`src/rtl/spi_master.sv`:
```
// spi_master -- single-clock SPI master framing host command words onto ss_n/MOSI
// and capturing 8-bit read data from MISO for read-data (opcode 2'b11) frames.
//
// Frame: START (direction bit) + SHIFT (10 bits MSB-first); read-data frames add
// WAIT (RD_WAIT turnaround cycles) and RECV (8 MISO samples). Every frame is
// followed by GAP cycles of ss_n high before the next command is accepted.
//
// Ports:
//   clk, rst_n           clock, synchronous active-low reset
//   cmd_data[9:0]        {opcode[1:0], payload[7:0]}
//   cmd_valid/cmd_ready  command handshake (ready only in IDLE)
//   rd_data[7:0]         last captured MISO byte, held until next rd_valid
//   rd_valid             one-cycle pulse with new rd_data
//   busy                 frame in progress
//   cmd_err              one-cycle pulse, rejected read-data command
//   ss_n, MOSI, MISO     SPI pins (ss_n/MOSI registered)
//
// Build option: define SPI_MASTER_CMD_CHECK_EN to reject a read-data command
// (opcode 11) that is not preceded by a read-address command (opcode 10).
// Without it cmd_err is tied low and every opcode is framed.
module spi_master #(
    parameter int RD_WAIT = 2,
    parameter int GAP     = 1
) (
    input  logic       clk,
    input  logic       rst_n,
    input  logic [9:0] cmd_data,
    input  logic       cmd_valid,
    output logic       cmd_ready,
    output logic [7:0] rd_data,
    output logic       rd_valid,
    output logic       busy,
    output logic       cmd_err,
    output logic       ss_n,
    output logic       MOSI,
    input  logic       MISO
);

    typedef enum logic [2:0] {S_IDLE, S_START, S_SHIFT, S_WAIT, S_RECV, S_GAP} state_t;

    state_t     state, state_d;
    logic [7:0] cnt, cnt_d;
    logic [9:0] sh, sh_d;        // outgoing word, shifted left as bits go out
    logic       rd_op, rd_op_d;  // current frame is a read-data frame
    logic [7:0] sr, sr_d;        // incoming MISO bits
    logic [7:0] rd_data_d;
    logic       rd_valid_d, ss_n_d, mosi_d;

`ifdef SPI_MASTER_CMD_CHECK_EN
    logic rd_addr_seen, rd_addr_seen_d;
    logic cmd_err_d;
`else
    assign cmd_err = 1'b0;
`endif

    assign cmd_ready = (state == S_IDLE);
    assign busy      = (state != S_IDLE);

    always_ff @(posedge clk) begin
        if (!rst_n) begin
            state    <= S_IDLE;
            cnt      <= 8'd0;
            sh       <= 10'd0;
            rd_op    <= 1'b0;
            sr       <= 8'd0;
            rd_data  <= 8'h00;
            rd_valid <= 1'b0;
            ss_n     <= 1'b1;
            MOSI     <= 1'b0;
`ifdef SPI_MASTER_CMD_CHECK_EN
            rd_addr_seen <= 1'b0;
            cmd_err      <= 1'b0;
`endif
        end else begin
            state    <= state_d;
            cnt      <= cnt_d;
            sh       <= sh_d;
            rd_op    <= rd_op_d;
            sr       <= sr_d;
            rd_data  <= rd_data_d;
            rd_valid <= rd_valid_d;
            ss_n     <= ss_n_d;
            MOSI     <= mosi_d;
`ifdef SPI_MASTER_CMD_CHECK_EN
            rd_addr_seen <= rd_addr_seen_d;
            cmd_err      <= cmd_err_d;
`endif
        end
    end

    // Next-state logic computes the registered pin values for the coming cycle,
    // so ss_n/MOSI change exactly on the edge that enters each state.
    always_comb begin
        state_d    = state;
        cnt_d      = cnt;
        sh_d       = sh;
        rd_op_d    = rd_op;
        sr_d       = sr;
        rd_data_d  = rd_data;
        rd_valid_d = 1'b0;
        ss_n_d     = ss_n;
        mosi_d     = MOSI;
`ifdef SPI_MASTER_CMD_CHECK_EN
        rd_addr_seen_d = rd_addr_seen;
        cmd_err_d      = 1'b0;
`endif
        case (state)
            S_IDLE: begin
                if (cmd_valid) begin
                    sh_d    = cmd_data;
                    rd_op_d = (cmd_data[9:8] == 2'b11);
                    state_d = S_START;
                    ss_n_d  = 1'b0;
                    mosi_d  = cmd_data[9];
`ifdef SPI_MASTER_CMD_CHECK_EN
                    if (cmd_data[9:8] == 2'b10) rd_addr_seen_d = 1'b1;
                    if (cmd_data[9:8] == 2'b11) begin
                        rd_addr_seen_d = 1'b0;
                        if (!rd_addr_seen) begin
                            // consumed but not framed: pins stay idle
                            state_d   = S_GAP;
                            cnt_d     = 8'd0;
                            ss_n_d    = 1'b1;
                            mosi_d    = 1'b0;
                            cmd_err_d = 1'b1;
                        end
                    end
`endif
                end
            end
            S_START: begin
                // direction bit is cmd[9], so the first SHIFT bit repeats it
                state_d = S_SHIFT;
                cnt_d   = 8'd0;
                mosi_d  = sh[9];
                sh_d    = {sh[8:0], 1'b0};
            end
            S_SHIFT: begin
                if (cnt == 8'd9) begin
                    cnt_d  = 8'd0;
                    mosi_d = 1'b0;
                    if (rd_op) begin
                        state_d = S_WAIT;
                    end else begin
                        state_d = S_GAP;
                        ss_n_d  = 1'b1;
                    end
                end else begin
                    cnt_d  = cnt + 8'd1;
                    mosi_d = sh[9];
                    sh_d   = {sh[8:0], 1'b0};
                end
            end
            S_WAIT: begin
                if (cnt == 8'(RD_WAIT - 1)) begin
                    state_d = S_RECV;
                    cnt_d   = 8'd0;
                end else begin
                    cnt_d = cnt + 8'd1;
                end
            end
            S_RECV: begin
                sr_d = {sr[6:0], MISO};
                if (cnt == 8'd7) begin
                    rd_data_d  = {sr[6:0], MISO};
                    rd_valid_d = 1'b1;
                    ss_n_d     = 1'b1;
                    state_d    = S_GAP;
                    cnt_d      = 8'd0;
                end else begin
                    cnt_d = cnt + 8'd1;
                end
            end
            S_GAP: begin
                if (cnt == 8'(GAP - 1)) begin
                    state_d = S_IDLE;
                    cnt_d   = 8'd0;
                end else begin
                    cnt_d = cnt + 8'd1;
                end
            end
            default: begin
                state_d = S_IDLE;
                cnt_d   = 8'd0;
                ss_n_d  = 1'b1;
                mosi_d  = 1'b0;
            end
        endcase
    end

endmodule

```
`config.mk`:
```
export PLATFORM = asap7
export DESIGN_NAME = spi_master
export DESIGN_NICKNAME = d
export VERILOG_FILES = /design/src/rtl/spi_master.sv
export SDC_FILE = /design/constraint.sdc
export NUM_CORES = 1
export LEC_CHECK = 0
export ABC_AREA = 1
export BUFFER_PORTS_ARGS = -buffer_cell BUFx2_ASAP7_75t_R
export CORE_ASPECT_RATIO = 1.4
export CORE_UTILIZATION = 30
export CORNER = WC
export CTS_CLUSTER_SIZE = 40
export DETAILED_ROUTE_END_ITERATION = 12
export PLACE_DENSITY = 0.46
export SYNTH_ARGS = -nofsm -noshare
export SYNTH_HDL_FRONTEND = slang
export SYNTH_SLANG_ARGS = --single-unit
export TNS_END_PERCENT = 10
```
`constraint.sdc`:
```
# times in ps, capacitances in fF
create_clock -name clk -period 578 [get_ports clk]
set_input_delay 173.4 -clock clk [delete_from_list [all_inputs] [get_ports clk]]
set_output_delay 173.4 -clock clk [all_outputs]
set_load 2 [all_outputs]
```
Yosys cells after proc, flatten, opt, wreduce, memory -nomap -nowiden
Index checks and enable logic that the tools add are counted.
{"block": "word_totals", "reg_bits": 40, "inputBits": 14, "out_inout_bits": 14, "wordCells": 65}
{"block": "classes", "addsub": 1, "n_eq_ne": 16, "muxes": 24, "n_bitwise": 2, "n_reduce_logical": 13}
{"cell": "$pmux 8 s5", "n": 1}
{"cell": "$mux 8", "n": 4}
{"cell": "$pmux 10 s3", "n": 1}
{"cell": "$mux 10", "n": 2}
{"cell": "$mux 3", "n": 6}
{"cell": "$pmux 3 s6", "n": 1}
{"cell": "$ne 2x2->1 const B", "n": 7}
{"cell": "$reduce_and 5->1", "n": 2}
{"cell": "$add 8x1->8 const B", "n": 1}
{"cell": "$eq 8x1->1 const B", "n": 1}
{"cell": "$eq 8x3->1 const B", "n": 1}
{"cell": "$eq 8x4->1 const B", "n": 1}
{"cell": "$logic_not 8->1", "n": 1}
{"cell": "$pmux 1 s4", "n": 2}
{"cell": "$reduce_and 2->1", "n": 4}
{"cell": "$mux 1", "n": 7}
{"cell": "$eq 3x2->1 const B", "n": 2}
{"cell": "$eq 3x3->1 const B", "n": 2}
{"cell": "$reduce_bool 3->1", "n": 2}
{"cell": "$reduce_or 3->1", "n": 2}
{"cell": "$eq 3x1->1 const B", "n": 1}
{"cell": "$logic_not 3->1", "n": 1}
{"cell": "$reduce_and 3->1", "n": 1}
{"cell": "$eq 2x2->1 const B", "n": 1}
{"cell": "$not 1->1", "n": 2}

Longest topological paths before layout
Gate-level depths: netlist (run 1).
{"block": "logic_depth", "depth_word": 4, "ltp_mapped": 10, "ltp_nobuf": 8}

Least setup slack after synthesis (run 1)
Ideal clock, no wire load.
{"block": "synth_path", "path_type": "register to output", "from": "register state[2]", "to": "output busy", "arrival_time_ps": 231.7, "required_ps": 404.6, "setup_slack_ps": 172.9, "path_stages_with_launch": 4, "n_path_buf": 0, "cell_sequence": "DFFHQNx1 NAND2x2 NOR2x2 INVx6"}
{"block": "synth_between", "elab_chain_cells": 1}
{"element": "from (decl)", "line_no": "41", "source": "state_t state, state_d;"}
{"element": "from (signal assigned)", "line_no": "75", "source": "state <= state_d;"}
{"element": "$reduce_bool 3->1", "line_no": "57", "source": "assign busy = (state != S_IDLE);"}
{"element": "to (decl)", "line_no": "32", "source": "output logic busy,"}
Every way passes these cells.

Worst setup path in the final report (run 1)
Same ends and word-level chain as after synthesis.

==> flow_metrics.env, run 1 <==
export IMPL_critPathTopFamily="flip-flops"
export IMPL_core_area_um2=112
export IMPL_timing_final_crit_share_pct=96.4
export IMPL_dr_total_vias=2132
export IMPL_setup_tns_final_ps=0
export IMPL_mappedNetlistNets=293
export IMPL_cp_end_kind="output port"
export IMPL_min_period_ps=557
export IMPL_synth_fa_ha_area_share_pct=0
export IMPL_simple_gate_share_of_the_synthesized_area_pct=25.4
export IMPL_cts_hold_buf=0
export IMPL_netlist_cell_type_count=31
export IMPL_synth_xor_area_share_pct=0
export IMPL_worst_slew_pin_tran_ps=160
export IMPL_tritoncts_num_buffers=5
export IMPL_placed_cells=383
export IMPL_synth_area_per_cell_um2=0.124
export IMPL_drive_above_1_share_pct=30.8
export IMPL_critical_path_cell_chain="NAND2x2 -> NOR2x2 -> INVx6 -> BUFx2"
export IMPL_postSynth_topFlopCell="DFFHQNx1_ASAP7_75t_R"
export IMPL_synth_yosys_warnings=1
export IMPL_timing_final_setup_violations=0
export IMPL_synth_sequential_area_ratio_pct=33.7
export IMPL_grt_setup_unrepaired="no"
export IMPL_yosys_top_cells_count="40 x DFFHQNx1_ASAP7_75t_R, 38 x NAND2x1_ASAP7_75t_R, 36 x INVx1_ASAP7_75t_R"
export IMPL_dpl_instance_area_um2=37.4
export IMPL_first_global_vias=2113
export IMPL_vias_per_cell=5.45
export IMPL_port_bufs=26
export IMPL_async_reset_ff_share_pct=0
export IMPL_global_route_usage_total_pct=4.96
export IMPL_cell_with_the_most_instances_after_synthesis="DFFHQNx1_ASAP7_75t_R"
export IMPL_post_synth_inst_count=279
export IMPL_starting_density_of_the_core_pct=30.9
export IMPL_vdd_drop_max_uv=1780
export IMPL_crit_required_ps=405
export IMPL_fin_cells=391
export IMPL_timing_critical_path_from_type="register"
export IMPL_wirelength_um=616
export IMPL_layout_area_overhead_vs_synth_pct=10.6
export IMPL_netlist_top_cell_by_area="DFFHQNx1_ASAP7_75t_R"
export IMPL_filler_cell_count=568
export IMPL_setup_slack_placement_ps=96.8
export IMPL_final_hold_violation_count=0
export IMPL_worst_slew_margin_rel_pct=49.9
export IMPL_clockRootBuffer="BUFx4_ASAP7_75t_R"
export IMPL_worstSkewPairLatency_ps=84
export IMPL_r2r_end="sh[0]"
export IMPL_grt_start_max_net_pins=31
export IMPL_timing_rr_start="cnt[2]"
export IMPL_worst_r2r_cell_count=7
export IMPL_die_w_um=11.1
export IMPL_clock_path_buffers=2
export IMPL_worst_hold_startpoint="sh[9]"
export IMPL_power_density_cell_area_mw_per_mm2=8420
export IMPL_num_antenna_cells=0
export IMPL_achievable_frequency_ghz=1.79
export IMPL_design_area_um2=38.3
export IMPL_post_route_util_pct=34.2
export IMPL_r2r_setup_slack_ps=127
export IMPL_synth_seq_cells=40
export IMPL_combinational_family_with_the_most_area_after_synthesis="compound AO/OA/AOI/OAI gates"
export IMPL_crit_fanout=8
export IMPL_mappedNetlistArea_um2=34.6
export IMPL_power_static_leakage_nw=452
export IMPL_fin_worst_skew_ps=5.35
export IMPL_reported_max_cap_violation_count=0
export IMPL_floorplan_die_height_um=14.7
export IMPL_criticalPathCategory="reg2out"
export IMPL_critical_path_n_buffers_inverters=2
export IMPL_die_area_um2=163
export IMPL_drtAntennaViolNets=0
export IMPL_outcome="complete, no violations"
export IMPL_numClockSinks=40
export IMPL_synth_area_top_cells="DFFHQNx1_ASAP7_75t_R 34%, NAND2x1_ASAP7_75t_R 9.6%, OAI21x1_ASAP7_75t_R 8.8%, AOI21x1_ASAP7_75t_R 6.7%, OA21x2_ASAP7_75t_R 5.0%"
export IMPL_min_delay_path_class="reg2reg"
export IMPL_drc=0
export IMPL_violation_count_after_the_first_detailed_routing_iteration=14
export IMPL_detail_route_wl_per_cell_um=1.58
export IMPL_synth_compound_area_share_pct=29.0
export IMPL_worst_path_max_delay_cell="DFFHQNx1_ASAP7_75t_R"
export IMPL_cts_htree_levels=2
export IMPL_worstPathArrival_ps=384
export IMPL_clock_tree_from_tritoncts="done"
export IMPL_worst_hold_endpoint="sh[9]"
export IMPL_path_clk_slew_ps=40
export IMPL_top_level_ports=28
export IMPL_rows=46
export IMPL_dp_final_hpwl_um=464
export IMPL_final_setup_worst_slack_ps=20.7
export IMPL_synth_top_area_share_pct=33.7
export IMPL_whs_path_depth=1
export IMPL_nNetsFinal=312
export IMPL_first_pass_grt_wire_length_um=1010
export IMPL_grt_overflow=0
export IMPL_dr_pass1_iters=3
export IMPL_timing_critical_path_slowest_cell_delay_ps=120
export IMPL_gp_congestion=0.508
export IMPL_maxSlewViolCount=0
==> worst max path at each step <==
stage	startpoint	end	cells past startpoint	slack [ps]
floorplan	state[2]	busy	3	173
global placement	cmd_valid	sh[0]	6	101
detailed placement	cmd_valid	sh[0]	6	97
CTS	state[0]	busy	4	11
global route	state[2]	busy	4	2
finish	state[2]	busy	4	21
==> layout by cell type (no fill, tap or decap), types with 2 or more instances in the layout <==
cell / instances
BUFx2_ASAP7_75t_R: 27
INVx2_ASAP7_75t_R: 3
AOI21x1_ASAP7_75t_R: 20
AND4x1_ASAP7_75t_R: 2
AND2x2_ASAP7_75t_R: 7
OR3x1_ASAP7_75t_R: 2
NOR2x2_ASAP7_75t_R: 8
INVx1_ASAP7_75t_R: 36
INVx3_ASAP7_75t_R: 2
OA21x2_ASAP7_75t_R: 17
AO31x2_ASAP7_75t_R: 3
NAND2x1_ASAP7_75t_R: 38
BUFx4_ASAP7_75t_R: 5
OAI21x1_ASAP7_75t_R: 26
AND3x1_ASAP7_75t_R: 10
NAND2x2_ASAP7_75t_R: 5
AO21x1_ASAP7_75t_R: 16
NOR2x1_ASAP7_75t_R: 16
OA211x2_ASAP7_75t_R: 5
DFFHQNx1_ASAP7_75t_R: 39
==> cell families (layout without fill, tap and decap cells) <==
group / after synthesis / count (layout)
and+or+nand+nor: 90 / 90
buffers and inverters: 59 / 79
other: 1 / 1
AOI/OAI and AO/OA: 89 / 89
DFF: 40 / 40
==> cell type report <==
cell class	count	area (µm²)	share of cell area (%)
Tie cell	1	0.0437	0.114
Clock buffer	6	0.627	1.64
Timing Repair Buffer	28	2.06	5.37
Sequential cell	40	11.7	30.5
Multi-Input combinational cell	179	18.8	49.2
Inverter	43	2.17	5.68
Tap cell	92	2.68	7.01
Clock inverter	2	0.175	0.457
==> worst reg2reg max path, stage delays in order (launching register included) <==
cell and delay, ps:
DFFHQNx1_ASAP7_75t_R 121, INVx1_ASAP7_75t_R 53, NOR2x1_ASAP7_75t_R 29, NAND2x1_ASAP7_75t_R 24, OAI21x1_ASAP7_75t_R 26, AO21x2_ASAP7_75t_R 91, AO21x1_ASAP7_75t_R 70, NOR2x2_ASAP7_75t_R 16
==> power by group <==
| part | total [mW] | switching [mW] | internal (mW) |
|---|---|---|---|
| logic | 0.172 | 0.107 | 0.0642 |
| clock network | 0.0403 | 0.0241 | 0.0162 |
| registers | 0.110 | 0.0150 | 0.0949 |
==> stage by stage <==
step                      hold WS [ps]  total power [mW]
after floorplan                   75.5             0.275
after global placement            78.8             0.287
after detailed placement          79.3             0.287
after CTS                         79.6             0.326
after global routing              84.2             0.337
final                             78.4             0.322
==> flip-flops by register name (all words and copies together) (netlist names) <==
name      cells
rd_valid      1
sr            7
ss_n          1
rd_data       8
cnt           8
MOSI          1
sh           10
rd_op         1
state         3
==> metal layers <==
| metal | vias to the layer above | global-route usage (%) | wire length (µm) |
|---|---|---|---|
| M7 | - | 0 | 0 |
| M5 | 0 | 2.20 | 24 |
| M6 | 0 | 0 | 0 |
| M1 | 929 | - | - |
| M3 | 51 | 10.6 | 324 |
| M4 | 22 | 1.46 | 26 |
| M2 | 1130 | 9.72 | 240 |
==> timing repair <==
| action | CTS | global route |
|---|---|---|
| setup buffers | 0 | 0 |
| gates resized for setup | 0 | 1 |
| endpoints found under the setup margin | 0 | 1 |
Power figures use the tool's default switching activity.
==> run 2, diff against run 1 <==
--- a/config.mk
+++ b/config.mk
@@ -7,12 +7,14 @@
 export LEC_CHECK = 0
 export ABC_AREA = 1
 export BUFFER_PORTS_ARGS = -buffer_cell BUFx2_ASAP7_75t_R
+export CELL_PAD_IN_SITES_DETAIL_PLACEMENT = 0
+export CELL_PAD_IN_SITES_GLOBAL_PLACEMENT = 2
 export CORE_ASPECT_RATIO = 1.4
 export CORE_UTILIZATION = 30
 export CORNER = WC
 export CTS_CLUSTER_SIZE = 40
 export DETAILED_ROUTE_END_ITERATION = 12
-export PLACE_DENSITY = 0.46
+export PLACE_DENSITY = 0.65
 export SYNTH_ARGS = -nofsm -noshare
 export SYNTH_HDL_FRONTEND = slang
 export SYNTH_SLANG_ARGS = --single-unit
==> flow_metrics.env, run 2 (synthesized netlist as in run 1, its figures left out) <==
export IMPL_power_density_cell_area_mw_per_mm2=8680
export IMPL_cts_hold_buf=0
export IMPL_nNetsFinal=313
export IMPL_r2r_setup_slack_ps=127
export IMPL_num_antenna_cells=0
export IMPL_drc=0
export IMPL_worst_slew_pin_tran_ps=158
export IMPL_post_route_util_pct=34.5
export IMPL_mostFrequentLayoutCells="39 x DFFHQNx1_ASAP7_75t_R, 38 x NAND2x1_ASAP7_75t_R, 36 x INVx1_ASAP7_75t_R, 28 x BUFx2_ASAP7_75t_R, 26 x OAI21x1_ASAP7_75t_R"
export IMPL_outcome="complete, no violations"
export IMPL_maxSlewViolCount=0
export IMPL_floorplan_die_height_um=14.7
export IMPL_detail_route_wl_per_cell_um=1.58
export IMPL_gp_congestion=0.504
export IMPL_core_area_um2=112
export IMPL_crit_fanout=8
export IMPL_criticalPathCategory="reg2out"
export IMPL_die_w_um=11.1
export IMPL_p_int_mw=0.191
export IMPL_filler_cell_count=594
export IMPL_clockPowerShare_pct=16.1
export IMPL_first_global_vias=2134
export IMPL_p_switching_mw=0.145
export IMPL_clock_tree_from_tritoncts="done"
export IMPL_dp_final_hpwl_um=471
export IMPL_achievable_frequency_ghz=1.79
export IMPL_vias_per_cell=5.61
export IMPL_power_static_leakage_nw=462
export IMPL_timing_critical_path_from_type="register"
export IMPL_share_seq_of_total_power_pct=32.8
export IMPL_worstSkewPairLatency_ps=83
export IMPL_die_area_um2=163
export IMPL_dr_total_vias=2192
export IMPL_grt_setup_unrepaired="no"
export IMPL_wirelength_um=619
export IMPL_min_period_ps=558
export IMPL_timing_final_setup_violations=0
export IMPL_tritoncts_num_buffers=5
export IMPL_timing_rr_start="cnt[2]"
export IMPL_setup_tns_final_ps=0
export IMPL_grt_start_max_net_pins=26
export IMPL_timing_final_crit_share_pct=96.5
export IMPL_ff_latch_area_um2=11.7
export IMPL_numClockSinks=40
export IMPL_combPwrFrac_pct=51.1
export IMPL_starting_density_of_the_core_pct=30.9
export IMPL_largest_registers="sh x10, cnt x8, rd_data x8"
export IMPL_worst_hold_startpoint="sh[9]"
export IMPL_layout_area_overhead_vs_synth_pct=11.8
export IMPL_cts_htree_levels=2
export IMPL_cts_setup_buffers=0
export IMPL_grt_overflow=0
export IMPL_worstPathArrival_ps=384
export IMPL_first_pass_grt_wire_length_um=1030
export IMPL_worst_slew_margin_rel_pct=50.6
export IMPL_violation_count_after_the_first_detailed_routing_iteration=33
export IMPL_clock_path_buffers=2
export IMPL_multiInputGateArea_um2=18.8
export IMPL_drtAntennaViolNets=0
export IMPL_final_setup_worst_slack_ps=20.2
export IMPL_final_hold_violation_count=0
export IMPL_reported_max_cap_violation_count=0
export IMPL_global_route_usage_total_pct=5.07
export IMPL_switching_share_pct=43.1
export IMPL_vdd_drop_max_uv=1740
export IMPL_cp_end_kind="output port"
export IMPL_rows=46
export IMPL_crit_required_ps=405
export IMPL_setup_slack_placement_ps=100
export IMPL_top_level_ports=28
export IMPL_largest_reg_flops=10
export IMPL_min_delay_path_class="reg2reg"
export IMPL_most_common_cell_after_layout_fill_and_taps_aside="DFFHQNx1_ASAP7_75t_R"
export IMPL_dr_pass1_iters=3
export IMPL_port_bufs=26
export IMPL_crit_path_start="state[2]"
export IMPL_path_clk_slew_ps=38
export IMPL_drive_above_1_share_pct=30.8
export IMPL_clockRootBuffer="BUFx4_ASAP7_75t_R"
export IMPL_fin_worst_skew_ps=4.93
export IMPL_top_register_by_number_of_flip_flops="sh"
[run 2: power groups by stage]
stage          Clock [mW]  Sequential [mW]  Combinational (mW)
6_report           0.0540            0.110               0.172
4_1_cts            0.0552            0.110               0.175
5_1_grt            0.0572            0.111               0.184
3_3_place_gp            0            0.113               0.174
3_5_place_dp            0            0.113               0.174
2_1_floorplan           0            0.110               0.165
[run 2: path summary, 6_finish.rpt]
kind,end,depth (start not counted)
max reg2reg,sh[0],7
max,busy,4
min,sh[9],1
min reg2reg,sh[9],1
[run 2: timing repair]
| action | in CTS | in global routing |
|---|---|---|
| setup endpoints to repair | 0 | 1 |
| endpoints found under the hold margin | 0 | 0 |
| resized for setup | 0 | 1 |
[run 2: final cells by class]
type                       count  area share [%]
tie                            1           0.113
sequential                    40            30.2
timing repair buffer          29            5.50
multi-input combinational    179            48.7
inverter                      43            5.62
tap                           92            6.94
clock buffer                   7            2.98
[run 2: critical path, stage by stage (launching register included)]
cell	delay (ps)
DFFHQNx1_ASAP7_75t_R	120
NAND2x2_ASAP7_75t_R	58
NOR2x2_ASAP7_75t_R	51
INVx6_ASAP7_75t_R	29
BUFx2_ASAP7_75t_R	39
[run 2: per-layer routing]
metal	wire, µm	up-vias	track usage [%]
M3	321	64	10.5
M7	0	-	0
M1	-	930	-
M6	0	0	0
M2	247	1179	10.3
M5	21	0	2.10
M4	29	19	1.69
[run 2: stage by stage]
stage                     cells  cell area (µm²)  hold WS [ps]  power (mW)
after floorplan             279             34.6          75.5       0.275
after global placement      384             37.5          78.5       0.287
after detailed placement    384             37.5          78.6       0.287
after CTS                   391             38.7          78.9       0.340
after global routing        391             38.7          82.2       0.352
final                       391             38.7          79.3       0.336
